**config.mk**
```make
export PLATFORM = ihp-sg13g2
export DESIGN_NAME = bcd_add
export DESIGN_NICKNAME = d
export VERILOG_FILES = /design/src/rtl/bcd_pkg.sv /design/src/rtl/bcd_full_adder.sv /design/src/rtl/bcd_add.sv
export SDC_FILE = /design/constraint.sdc
export NUM_CORES = 1
export LEC_CHECK = 0
export BUFFER_PORTS_ARGS = -buffer_cell sg13g2_buf_2
export CORE_AREA = 17 17 80 83
export DETAILED_ROUTE_END_ITERATION = 6
export DIE_AREA = 0 0 97 100
export HOLD_SLACK_MARGIN = 0.05
export PLACE_DENSITY = 0.39
export SETUP_SLACK_MARGIN = 0.15
export SLEW_MARGIN = 0
export SYNTH_ARGS = -nofsm -noshare
export SYNTH_HDL_FRONTEND = slang
export SYNTH_HIERARCHICAL = 1
export SYNTH_SLANG_ARGS = --single-unit
```
**constraint.sdc**
```tcl
create_clock -name clk -period 1.69 [get_ports clk]
set_clock_uncertainty 0.2 [all_clocks]
set_input_delay 0.0845 -clock clk [delete_from_list [all_inputs] [get_ports clk]]
set_output_delay 0.0845 -clock clk [all_outputs]
set_load 0.02 [all_outputs]
```
**src/rtl/bcd_pkg.sv**
```systemverilog
// rtl/bcd_pkg.sv - shared constants and digit type for the BCD digit adder
//   BCD_MAX     : largest legal decimal digit value
//   BCD_CORR    : value added to a binary sum above BCD_MAX to wrap it into decimal
//   bcd_digit_t : one 4-bit BCD digit
//   bcd_over    : true when a 4-bit value is not a legal decimal digit
package bcd_pkg;

  localparam logic [3:0] BCD_MAX  = 4'd9;
  localparam logic [3:0] BCD_CORR = 4'd6;

  typedef logic [3:0] bcd_digit_t;

  function automatic logic bcd_over(input bcd_digit_t d);
    return d > BCD_MAX;
  endfunction

endpackage

```
**src/rtl/bcd_full_adder.sv**
```systemverilog
// rtl/bcd_full_adder.sv - one-bit full adder cell used by the BCD digit adder
//   a, b : addend bits
//   ci   : carry in
//   s    : sum bit
//   co   : carry out
module bcd_full_adder (
  input  logic a,
  input  logic b,
  input  logic ci,
  output logic s,
  output logic co
);

  assign s  = a ^ b ^ ci;
  assign co = (a & b) | (a & ci) | (b & ci);

endmodule

```
**src/rtl/bcd_add.sv**
```systemverilog
// rtl/bcd_add.sv - registered single-digit BCD adder slice (binary and decimal results)
//   clk              : system clock, rising edge
//   rst              : asynchronous active-high reset, clears all outputs
//   a3..a0, b3..b0   : operand digits, bit 3 is the MSB
//   cin              : carry in from the lower digit slice
//   s3..s0, cout     : registered raw binary sum a+b+cin
//   S3..S0, Cout     : registered decimal-corrected digit and decimal carry
//   err              : registered operand-out-of-range flag (only with BCD_ADD_ERR_EN)
// Optional feature macro: BCD_ADD_ERR_EN
module bcd_add
  import bcd_pkg::*;
(
  input  logic clk,
  input  logic rst,
  input  logic a3,
  input  logic a2,
  input  logic a1,
  input  logic a0,
  input  logic b3,
  input  logic b2,
  input  logic b1,
  input  logic b0,
  input  logic cin,
  output logic s3,
  output logic s2,
  output logic s1,
  output logic s0,
  output logic cout,
  output logic S3,
  output logic S2,
  output logic S1,
  output logic S0,
  output logic Cout
`ifdef BCD_ADD_ERR_EN
  ,
  output logic err
`endif
);

  bcd_digit_t a;
  bcd_digit_t b;
  bcd_digit_t bin_sum;
  logic [4:0] ripple;
  logic       corr;
  bcd_digit_t dec_sum;
  logic       corr_c2;
  logic       corr_c3;

  assign a = {a3, a2, a1, a0};
  assign b = {b3, b2, b1, b0};

  // Binary stage: four-cell ripple, ripple[4] is bit 4 of a+b+cin.
  assign ripple[0] = cin;

  for (genvar i = 0; i < 4; i++) begin : g_ripple
    bcd_full_adder u_fa (
      .a  (a[i]),
      .b  (b[i]),
      .ci (ripple[i]),
      .s  (bin_sum[i]),
      .co (ripple[i+1])
    );
  end

  // Binary result above 9: carry out, or 1x1x / 11xx in the low nibble.
  assign corr = ripple[4] | (bin_sum[3] & bin_sum[2]) | (bin_sum[3] & bin_sum[1]);

  // Correction stage adds {0, corr, corr, 0} (i.e. BCD_CORR or 0) mod 16.
  // Bit 0 of the addend is always 0, so bit 0 passes through; bit 3 of the
  // addend is also 0, so only the incoming carry toggles it and its own
  // carry (the discarded mod-16 overflow) is never formed.
  assign dec_sum[0] = bin_sum[0];

  bcd_full_adder u_corr1 (
    .a  (bin_sum[1]),
    .b  (corr & BCD_CORR[1]),
    .ci (1'b0),
    .s  (dec_sum[1]),
    .co (corr_c2)
  );

  bcd_full_adder u_corr2 (
    .a  (bin_sum[2]),
    .b  (corr & BCD_CORR[2]),
    .ci (corr_c2),
    .s  (dec_sum[2]),
    .co (corr_c3)
  );

  assign dec_sum[3] = bin_sum[3] ^ corr_c3;

  // Both result sets load on the same edge so they always describe one sample.
  always_ff @(posedge clk or posedge rst) begin
    if (rst) begin
      {cout, s3, s2, s1, s0} <= 5'd0;
      {Cout, S3, S2, S1, S0} <= 5'd0;
    end else begin
      {cout, s3, s2, s1, s0} <= {ripple[4], bin_sum};
      {Cout, S3, S2, S1, S0} <= {corr, dec_sum};
    end
  end

`ifdef BCD_ADD_ERR_EN
  always_ff @(posedge clk or posedge rst) begin
    if (rst) begin
      err <= 1'b0;
    end else begin
      err <= bcd_over(a) | bcd_over(b);
    end
  end
`endif

endmodule

```
=== Word level (Yosys, flattened, before mapping) ===
Index checks and enable logic that the tools add are counted.

* Flip-flop bits (word level): 9
* Input bits: 11
* Output and inout port bits: 10

* Bitwise gates (word level): 42

{| class="wikitable"
|+ Operator list
! kind !! count
|-
| $and A1 B1 Y1 || 18
|-
| $or A1 B1 Y1 || 12
|-
| $xor A1 B1 Y1 || 12
|}

=== Longest topological paths before layout ===
Gate-level depths: netlist (run 1).

* Word-level depth: 19
* Mapped depth: 15

=== Cells and area by module ===
Netlist (run 1), hierarchy kept.

{| class="wikitable"
|+ Modules (own cells, without submodules)
! module !! cells an instance !! area each (um2) !! times used
|-
| bcd_add || 15 || 493.5 || 1
|-
| bcd_full_adder || 5 || 52.6 || 6
|}

=== Least setup slack after synthesis (run 1) ===
No wires, ideal clock.

* Path kind: in2reg
* Start point: input b0
* End point: register S3
* Setup slack: -0.098 ns
* Buffers on the path: 0
* Required time: 1.365 ns
* Data arrival time: 1.463 ns
* Library setup time: 0.125 ns
* Stages on the path: 15
* Path through: a21oi_1 nor2_1 a21oi_1 nor2_1 a21oi_1 nor2_1 xnor2_1 xnor2_1 o21ai_1 nand2b_1 nor2_1 nor2_1 a21oi_1 nor2_1 xor2_1

{| class="wikitable"
|+ RTL lines
! element !! line !! text
|-
| start: declaration || bcd_add.sv:22 || <nowiki>input logic b0,</nowiki>
|-
| $and A1 B1 Y1 || bcd_full_adder.sv:15 || <nowiki>assign co = (a & b) | (a & ci) | (b & ci);</nowiki>
|-
| $or A1 B1 Y1 || bcd_full_adder.sv:15 ||
|-
| $or A1 B1 Y1 (*) || bcd_full_adder.sv:15 ||
|-
| net ripple[1] || bcd_add.sv:43 || <nowiki>logic [4:0] ripple;</nowiki>
|-
| $and A1 B1 Y1 || bcd_full_adder.sv:15 ||
|-
| $or A1 B1 Y1 || bcd_full_adder.sv:15 ||
|-
| $or A1 B1 Y1 (*) || bcd_full_adder.sv:15 ||
|-
| net ripple[2] || bcd_add.sv:43 ||
|-
| [3 not listed] || -- ||
|-
| net ripple[3] || bcd_add.sv:43 ||
|-
| [1 not listed] || -- ||
|-
| net bin_sum[3] || bcd_add.sv:42 || <nowiki>bcd_digit_t bin_sum;</nowiki>
|-
| [3 not listed] || -- ||
|-
| net corr || bcd_add.sv:44 || <nowiki>logic corr;</nowiki>
|-
| $and A1 B1 Y1 (*) || bcd_full_adder.sv:15 ||
|-
| net corr_c2 || bcd_add.sv:46 || <nowiki>logic corr_c2;</nowiki>
|-
| $and A1 B1 Y1 || bcd_full_adder.sv:15 ||
|-
| $or A1 B1 Y1 || bcd_full_adder.sv:15 ||
|-
| $or A1 B1 Y1 (*) || bcd_full_adder.sv:15 ||
|-
| net corr_c3 || bcd_add.sv:47 || <nowiki>logic corr_c3;</nowiki>
|-
| $xor A1 B1 Y1 (*) || bcd_add.sv:90 || <nowiki>assign dec_sum[3] = bin_sum[3] ^ corr_c3;</nowiki>
|-
| net dec_sum[3] || bcd_add.sv:45 || <nowiki>bcd_digit_t dec_sum;</nowiki>
|-
| end signal: assignment || bcd_add.sv:99 || <nowiki>{Cout, S3, S2, S1, S0} <= {corr, dec_sum};</nowiki>
|-
| end: declaration || bcd_add.sv:29 || <nowiki>output logic S3,</nowiki>
|}

Mark *: on every way through the listed nets, which the timed path passes. The rest lies on a longest branch.

=== Worst setup path in the final report (run 1) ===
Ends and elaborated chain as after synthesis.

==> reports/results.txt, run 1 <==
Run status: completed
Number of global-route vias before repair: 374
Crit path kind: primary input to flop
Pins Over Slew Limit: 0
Drt via density: 4.19
First-pass DRT Iterations: 2
PortBufs: 20
Antenna violations before repair: 0
CTS tree: done
Total gr overflow: 0
Placement Setup Slack: 0.0235 ns
# rows: 16
Crit path DAT: 1.30 ns
Ports: 21
Minimum clock period: 1.47 ns
Combinational power share: 31.7%
Post-route ant nets: 0
WL final: 1450 µm
WP data required: 1.53 ns
Layout Nets: 97
Hold Path Depth: 3
Max Cap Viol: 0
F_max: 0.681 GHz
Die Width: 97 µm
Dominant cells by area after synthesis: dfrbpq_1, xnor2_1, nor2_1
Peak supply drop: 0.000627 V
CP Max Fanout: 3
Max-fanout violation count: 0
Critical Path Start: b0
DRC Markers: 0
Setup crit start kind: primary input
Worst-margin pin slew: 0.211 ns
Hold violation count in the final report: 0
Psw: 0.000152 W
Crit path capture type: flop
Setup violations, final: 0
Fill cell count: 260
RePlAce Congestion: 0.454
TNS Setup: 0 ns
Switching share of power: 23.3%
Cell Area, Synth: 809 µm²
CTS buffer count: 3
Max_slew headroom: 91.6%
Hold endpoint: s1$_DFF_PP0_
Ant. Diodes: 0
CTS root buffer: buf_2
First-pass GRT wire length: 2250 µm
Post-synth top area share: 54.5%
Final Worst Setup Slack: 0.222 ns
RSZ-0062 raised after global routing: true
Clk pin slew, worst setup/hold paths: 0.05 ns
DR iter-0 viols: 7
Pleak: 162 nW
Synth unique cells: 10
Cell taking the most area after synthesis: dfrbpq_1
Ys Warns: 9
Die height: 100 µm
Htree depth: 1
Drt wl/cell: 17.0 µm
GRT Total Usage: 2.23%
Die area: 9700 µm²
Register area share after synthesis: 54.5%
Internal: 0.000501 W
Synth Register Bits: 9
Area Overhead vs Synth: 59.9%
Clock network power share: 12.3%
CTS Buffer Depth: 2
Initial core utilization: 21.4%
Flop pwr share: 56.1%
Layout cell share with drive strength beyond 1: 37.6%
Mapped Cells: 45
Largest net degree at the start of global routing: 9
Clock net sink count: 9
Tcrit/Tclk final: 86.9%
HPWL after detailed placement: 1200 µm
Hold WC Path Type: primary input to flop
PD cells: 505 nW/µm²
Post-route core utilization: 34.3%
Hold path start: a1
Syn Area/Cell: 18.0 µm²
Num tapcells: 0
Core Region: 3770 µm²
Routed vias: 356
-- worst max-delay path by stage --
stage,end,slack (ns)
after floorplan,S3$_DFF_PP0_,0.08
after global placement,S3$_DFF_PP0_,0.04
after detailed placement,S3$_DFF_PP0_,0.02
after CTS,S3$_DFF_PP0_,0.16
after global routing,S3$_DFF_PP0_,0.08
final,S3$_DFF_PP0_,0.22
-- cells in the final DEF, fill, tap and decap left out --
cell | netlist | routed
tielo | 1 | 3
dlygate4sd3_1 | 0 | 5
dlygate4sd2_1 | 0 | 1
o21ai_1 | 1 | 1
dfrbpq_1 | 9 | 9
nor2_2 | 0 | 5
buf_1 | 1 | 8
buf_2 | 0 | 21
a21oi_1 | 6 | 3
xnor2_1 | 12 | 12
a21oi_2 | 0 | 3
buf_8 | 0 | 2
nor2_1 | 12 | 7
nand2b_1 | 1 | 1
buf_16 | 0 | 1
inv_1 | 1 | 2
xor2_1 | 1 | 1
-- cells in the mapped netlist --
master / n
dfrbpq_1: 9
tielo: 1
nor2_1: 12
nand2b_1: 1
inv_1: 1
o21ai_1: 1
xor2_1: 1
buf_1: 1
xnor2_1: 12
a21oi_1: 6
-- power by group through the flow --
stage               logic (W)  registers [W]  clock network, W
floorplan           0.0000734       0.000406                 0
global placement     0.000187       0.000370                 0
detailed placement   0.000187       0.000370                 0
CTS                  0.000199       0.000366         0.0000838
global route         0.000227       0.000368         0.0000910
finish               0.000207       0.000366         0.0000802
-- state kept, by name, summed over array words and instances (netlist names) --
| register | flops |
|---|---|
| S3 | 1 |
| S0 | 1 |
| S1 | 1 |
| cout | 1 |
| s2 | 1 |
| Cout | 1 |
| s3 | 1 |
| S2 | 1 |
| s1 | 1 |
-- cells by family (layout without fill, tap and decap cells) --
| kind of cell | after synthesis | after routing | synth area share [%] |
|---|---|---|---|
| XOR/XNOR | 13 | 13 | 23.3 |
| AND/OR/NAND/NOR | 13 | 13 | 11.9 |
| flip-flops | 9 | 9 | 54.5 |
| AO/OA/AOI/OAI | 7 | 7 | 7.85 |
| buffers and inverters | 2 | 40 | 1.57 |
| other | 1 | 3 | 0.897 |
-- metal layers --
metal | routed length, µm | global-route usage [%] | part of all wire, % | vias to the layer above
Metal3 | 555 | 2.96 | 38 | 0
Metal5 | 0 | 0 | 0 | -
Metal1 | - | - | - | 225
Metal4 | 0 | 0 | 0 | 0
Metal2 | 892 | 6.50 | 62 | 131
-- timing repair --
item | in CTS | in global routing
hold buffers | 6 | 0
setup endpoints to repair | 0 | 3
endpoints found under the hold margin | 6 | 0
resized for setup | 0 | 5
setup buffers | 0 | 2
-- stage by stage --
stage	instance area, µm²	total power, W	cells	hold WS (ns)
after global placement	1090	0.000557	73	0.0551
final	1290	0.000653	85	0.0492
after floorplan	858	0.000479	47	-0.0320
after CTS	1220	0.000649	83	0.0608
after global routing	1290	0.000686	85	0.0790
after detailed placement	1090	0.000557	73	0.0569
-- worst max-delay path, cell delays in order --
cell,delay [ns]
buf_16,0.05
a21oi_2,0.05
nor2_2,0.08
a21oi_2,0.07
nor2_2,0.08
a21oi_2,0.07
nor2_2,0.07
xnor2_1,0.10
xnor2_1,0.11
o21ai_1,0.06
nand2b_1,0.09
nor2_2,0.05
nor2_2,0.09
a21oi_1,0.08
nor2_1,0.08
xor2_1,0.10
-- cell type report --
class / instances / area [µm²] / share of cell area (%)
Multi-Input combinational cell: 33 / 383 / 29.6
Inverter: 1 / 5.44 / 0.421
Clock inverter: 1 / 5.44 / 0.421
Clock buffer: 3 / 27.2 / 2.10
Sequential cell: 9 / 441 / 34.1
Timing Repair Buffer: 35 / 410 / 31.7
Tie cell: 3 / 21.8 / 1.68
Note: power is estimated with default switching activity, not from simulation.
==> inputs of run 2 (changes only) <==
PLACE_DENSITY = not set   (was 0.39)
PLACE_DENSITY_LB_ADDON = 0.25   (was not set)
==> reports/results.txt, run 2 (synthesis results as in run 1) <==
Run status: completed
Die height: 100 µm
CTS buffer count: 3
Total power: 0.000667 W
Layout Nets: 100
PD cells: 498 nW/µm²
Peak supply drop: 0.000679 V
RSZ-0062 raised after global routing: true
Layout cell share with drive strength beyond 1: 40.9%
Hold Path Depth: 3
Ports: 21
First-pass DRT Iterations: 4
Number of global-route vias before repair: 406
Metal3 Usage GRT: 3.27%
Tcrit/Tclk final: 87.9%
Initial core utilization: 21.4%
Crit path capture type: flop
Total gr overflow: 0
Htree depth: 1
DRC Markers: 0
Drt via density: 4.40
Setup violations, final: 0
WP data required: 1.53 ns
Area Overhead vs Synth: 65.5%
Post-route ant nets: 0
Grt Metal2 use: 6.45%
CTS tree: done
Minimum clock period: 1.48 ns
CTS Buffer Depth: 2
Ant. Diodes: 0
TNS Setup: 0 ns
WL final: 1550 µm
RePlAce Congestion: 0.470
Hold path start: b1
Antenna violations before repair: 0
Hold WC Path Type: primary input to flop
Worst-margin pin slew: 0.206 ns
PortBufs: 20
HPWL after detailed placement: 1240 µm
Setup crit start kind: primary input
Crit path DAT: 1.32 ns
Hold endpoint: s1$_DFF_PP0_
Largest net degree at the start of global routing: 9
# rows: 16
First-pass GRT wire length: 2290 µm
Layer with the highest usage: Metal2
Pins Over Slew Limit: 0
Max-fanout violation count: 0
Clock net sink count: 9
GRT Total Usage: 2.31%
DR iter-0 viols: 15
Crit path kind: primary input to flop
Max_slew headroom: 91.8%
Commonest non-fill, non-tap cell in the layout: buf_2
CP Max Fanout: 6
Pleak: 160 nW
Dpl cells: 71
F_max: 0.674 GHz
Max Cap Viol: 0
Leading cell types in the layout, fill and taps excluded: buf_2, xnor2_1, dfrbpq_1, buf_1, nor2_2
Metal4 GRT Util: 0%
Finished Layout Cells: 88
Hold violation count in the final report: 0
Die area: 9700 µm²
Routed vias: 387
Clk pin slew, worst setup/hold paths: 0.05 ns
Worst hold slack: 0.0702 ns
Num tapcells: 0
Drt wl/cell: 17.6 µm
Die Width: 97 µm
Core Region: 3770 µm²
CTS root buffer: buf_2
==> run 2: power by group <==
part | internal (W) | total (W) | switching [W]
Sequential | 0.000359 | 0.000368 | 0.00000887
Combinational | 0.000111 | 0.000219 | 0.000108
Clock | 0.0000369 | 0.0000797 | 0.0000427
Total | 0.000507 | 0.000667 | 0.000160
==> run 2: worst max-delay path by stage <==
stage / startpoint / endpoint / slack, ns / depth (start not counted)
global route: cin / S3$_DFF_PP0_ / 0.05 / 15
detailed placement: b0 / S3$_DFF_PP0_ / 0.01 / 16
finish: cin / S3$_DFF_PP0_ / 0.21 / 16
CTS: a2 / S3$_DFF_PP0_ / 0.17 / 13
global placement: b0 / S3$_DFF_PP0_ / 0.04 / 16
floorplan: b0 / S3$_DFF_PP0_ / 0.08 / 15
==> run 2: area by class of cell <==
class / instances / area [µm²]
fillers: 255 / 2430
repair buffers: 38 / 443
flip-flops and latches: 9 / 441
multi-input cells: 33 / 396
clock buffers: 3 / 27.2
tie cells: 3 / 21.8
clock inverters: 1 / 5.44
inverters: 1 / 5.44
==> run 2: layer usage <==
metal	part of all wire [%]	wire (µm)
Metal2	61	941
Metal5	0	0
Metal3	39	603
Metal4	0	0
==> run 2: what timing repair did <==
item,in CTS,in global routing
hold buffers,7,0
endpoints found under the setup margin,0,3
setup buffers,0,6
gates resized for setup,0,9
endpoints found under the hold margin,7,0
==> run 2: worst max-delay path, stage by stage <==
cell,delay [ns]
buf_16,0.05
a21oi_2,0.05
nor2_2,0.09
a21oi_2,0.07
nor2_2,0.09
a21oi_2,0.07
nor2_2,0.07
xnor2_1,0.10
xnor2_1,0.11
o21ai_1,0.06
nand2b_1,0.07
buf_2,0.09
buf_8,0.07
a21oi_2,0.06
nor2_2,0.07
xor2_1,0.09
==> run 2: metrics by stage <==
stage | utilization [%] | setup WS [ns] | area, µm²
floorplan | - | 0.0781 | 858
global placement | 28.4 | 0.0384 | 1070
detailed placement | 28.4 | 0.0129 | 1070
CTS | 32.3 | 0.170 | 1220
global route | 35.5 | 0.0491 | 1340
finish | 35.5 | 0.205 | 1340
==> inputs of run 3 (changes only) <==
MAX_ROUTING_LAYER = Metal4   (was not set)
clock period = 1.47 ns   (was 1.69 ns; I/O delays follow)
==> reports/results.txt, run 3 (synthesis results as in run 1) <==
PD cells: 558 nW/µm²
DRC Markers: 0
Crit path kind: primary input to flop
Minimum clock period: 1.43 ns
Pins Over Slew Limit: 0
Tcrit/Tclk final: 97.4%
Leading cell types in the layout, fill and taps excluded: buf_2, buf_1, xnor2_1, dfrbpq_1, nor2_2
Post-route cell area: 1380 µm²
Max-fanout violation count: 0
Die height: 100 µm
First-pass DRT Iterations: 2
Finished Layout Cells: 96
Run status: completed
GRT Total Usage: 3.51%
Fill cell count: 260
Worst-margin pin slew: 0.205 ns
Initial core utilization: 21.4%
Antenna violations before repair: 0
Drt wl/cell: 16.1 µm
# rows: 16
First-pass GRT wire length: 2580 µm
Post-route core utilization: 36.4%
CP Max Fanout: 3
Total gr overflow: 0
Max Cap Viol: 0
Peak supply drop: 0.000896 V
Max_slew headroom: 91.8%
Clk pin slew, worst setup/hold paths: 0.05 ns
F_max: 0.699 GHz
Number of global-route vias before repair: 445
Hold violation count in the final report: 0
Setup violations, final: 0
PortBufs: 20
RSZ-0062 raised after global routing: true
Num tapcells: 0
Crit path DAT: 1.26 ns
Area Overhead vs Synth: 70.0%
Die Width: 97 µm
Crit path capture type: flop
Dpl cells: 79
CP endpoint: S3$_DFF_PP0_
Layout cell share with drive strength beyond 1: 37.5%
Die area: 9700 µm²
Setup crit start kind: primary input
Layout Nets: 108
Commonest non-fill, non-tap cell in the layout: buf_2
CTS root buffer: buf_2
RePlAce Congestion: 0.580
Htree depth: 1
Total power: 0.000767 W
CTS Buffer Depth: 2
Routed vias: 409
Core Region: 3770 µm²
CTS tree: done
TNS Setup: 0 ns
DR iter-0 viols: 18
Critical Path Start: b0
WL final: 1540 µm
Pleak: 157 nW
Hold WC Path Type: primary input to flop
Placed Area: 1130 µm²
Drt via density: 4.26
CTS buffer count: 3
Ports: 21
Clock net sink count: 9
Post-route ant nets: 0
Largest net degree at the start of global routing: 9
WP data required: 1.30 ns
HPWL after detailed placement: 1220 µm
Ant. Diodes: 0
-- run 3: cell types whose count changed in the layout (fill, tap and decap cells not counted), sizes merged --
cell / before / now
buf: 34 / 43
dlygate4sd2: 1 / 0
-- run 3: worst min path at each step --
stage	slack (ns)	end	depth (start not counted)	start
2_1_floorplan	-0.04	S0$_DFF_PP0_	1	a0
3_3_place_gp	0.08	S0$_DFF_PP0_	2	rst
3_5_place_dp	0.08	S0$_DFF_PP0_	2	rst
4_1_cts	0.06	s2$_DFF_PP0_	4	a2
5_1_grt	0.09	S1$_DFF_PP0_	4	a1
6_report	0.07	S1$_DFF_PP0_	4	a1
-- run 3: power breakdown --
| part | internal, W | switching, W |
|---|---|---|
| Clock | 0.0000424 | 0.0000484 |
| Combinational | 0.000129 | 0.000125 |
| Sequential | 0.000413 | 0.00000923 |
| Total | 0.000584 | 0.000183 |
-- run 3: area by class of cell --
type	count	area, µm²	area share [%]
Sequential cell	9	441	32.1
Clock inverter	1	5.44	0.396
Tie cell	3	21.8	1.58
Multi-Input combinational cell	33	396	28.8
Timing Repair Buffer	46	479	34.8
Clock buffer	3	27.2	1.98
Inverter	1	5.44	0.396
-- run 3: critical path, stage by stage --
cell and delay (ns):
buf_16 0.05, a21oi_2 0.05, nor2_2 0.09, a21oi_2 0.07, nor2_2 0.10, a21oi_2 0.07, nor2_2 0.07, xnor2_1 0.11
xnor2_1 0.11, o21ai_1 0.06, nand2b_1 0.07, nor2_2 0.04, nor2_2 0.08, a21oi_2 0.07, nor2_2 0.06, xor2_1 0.10
-- run 3: timing repair --
item / in CTS / in global routing
setup buffers: 3 / 4
hold endpoints to repair: 5 / 0
pin swaps: 3 / 5
setup endpoints to repair: 3 / 4
gates resized for setup: 4 / 3
hold buffers: 6 / 0
-- run 3: layer usage --
metal   global-route usage (%)  part of all wire, %  routed length, µm
Metal4                       0                    0                  0
Metal2                    7.19                   59                910
Metal3                    3.38                   41                632
Metal5                       -                    0                  0
-- run 3: through the flow --
step                      setup WS (ns)  hold slack [ns]
after floorplan                  -0.131          -0.0430
after global placement           -0.124           0.0816
after detailed placement         -0.158           0.0820
after CTS                        0.0231           0.0634
after global routing             -0.128           0.0902
final                            0.0384           0.0668
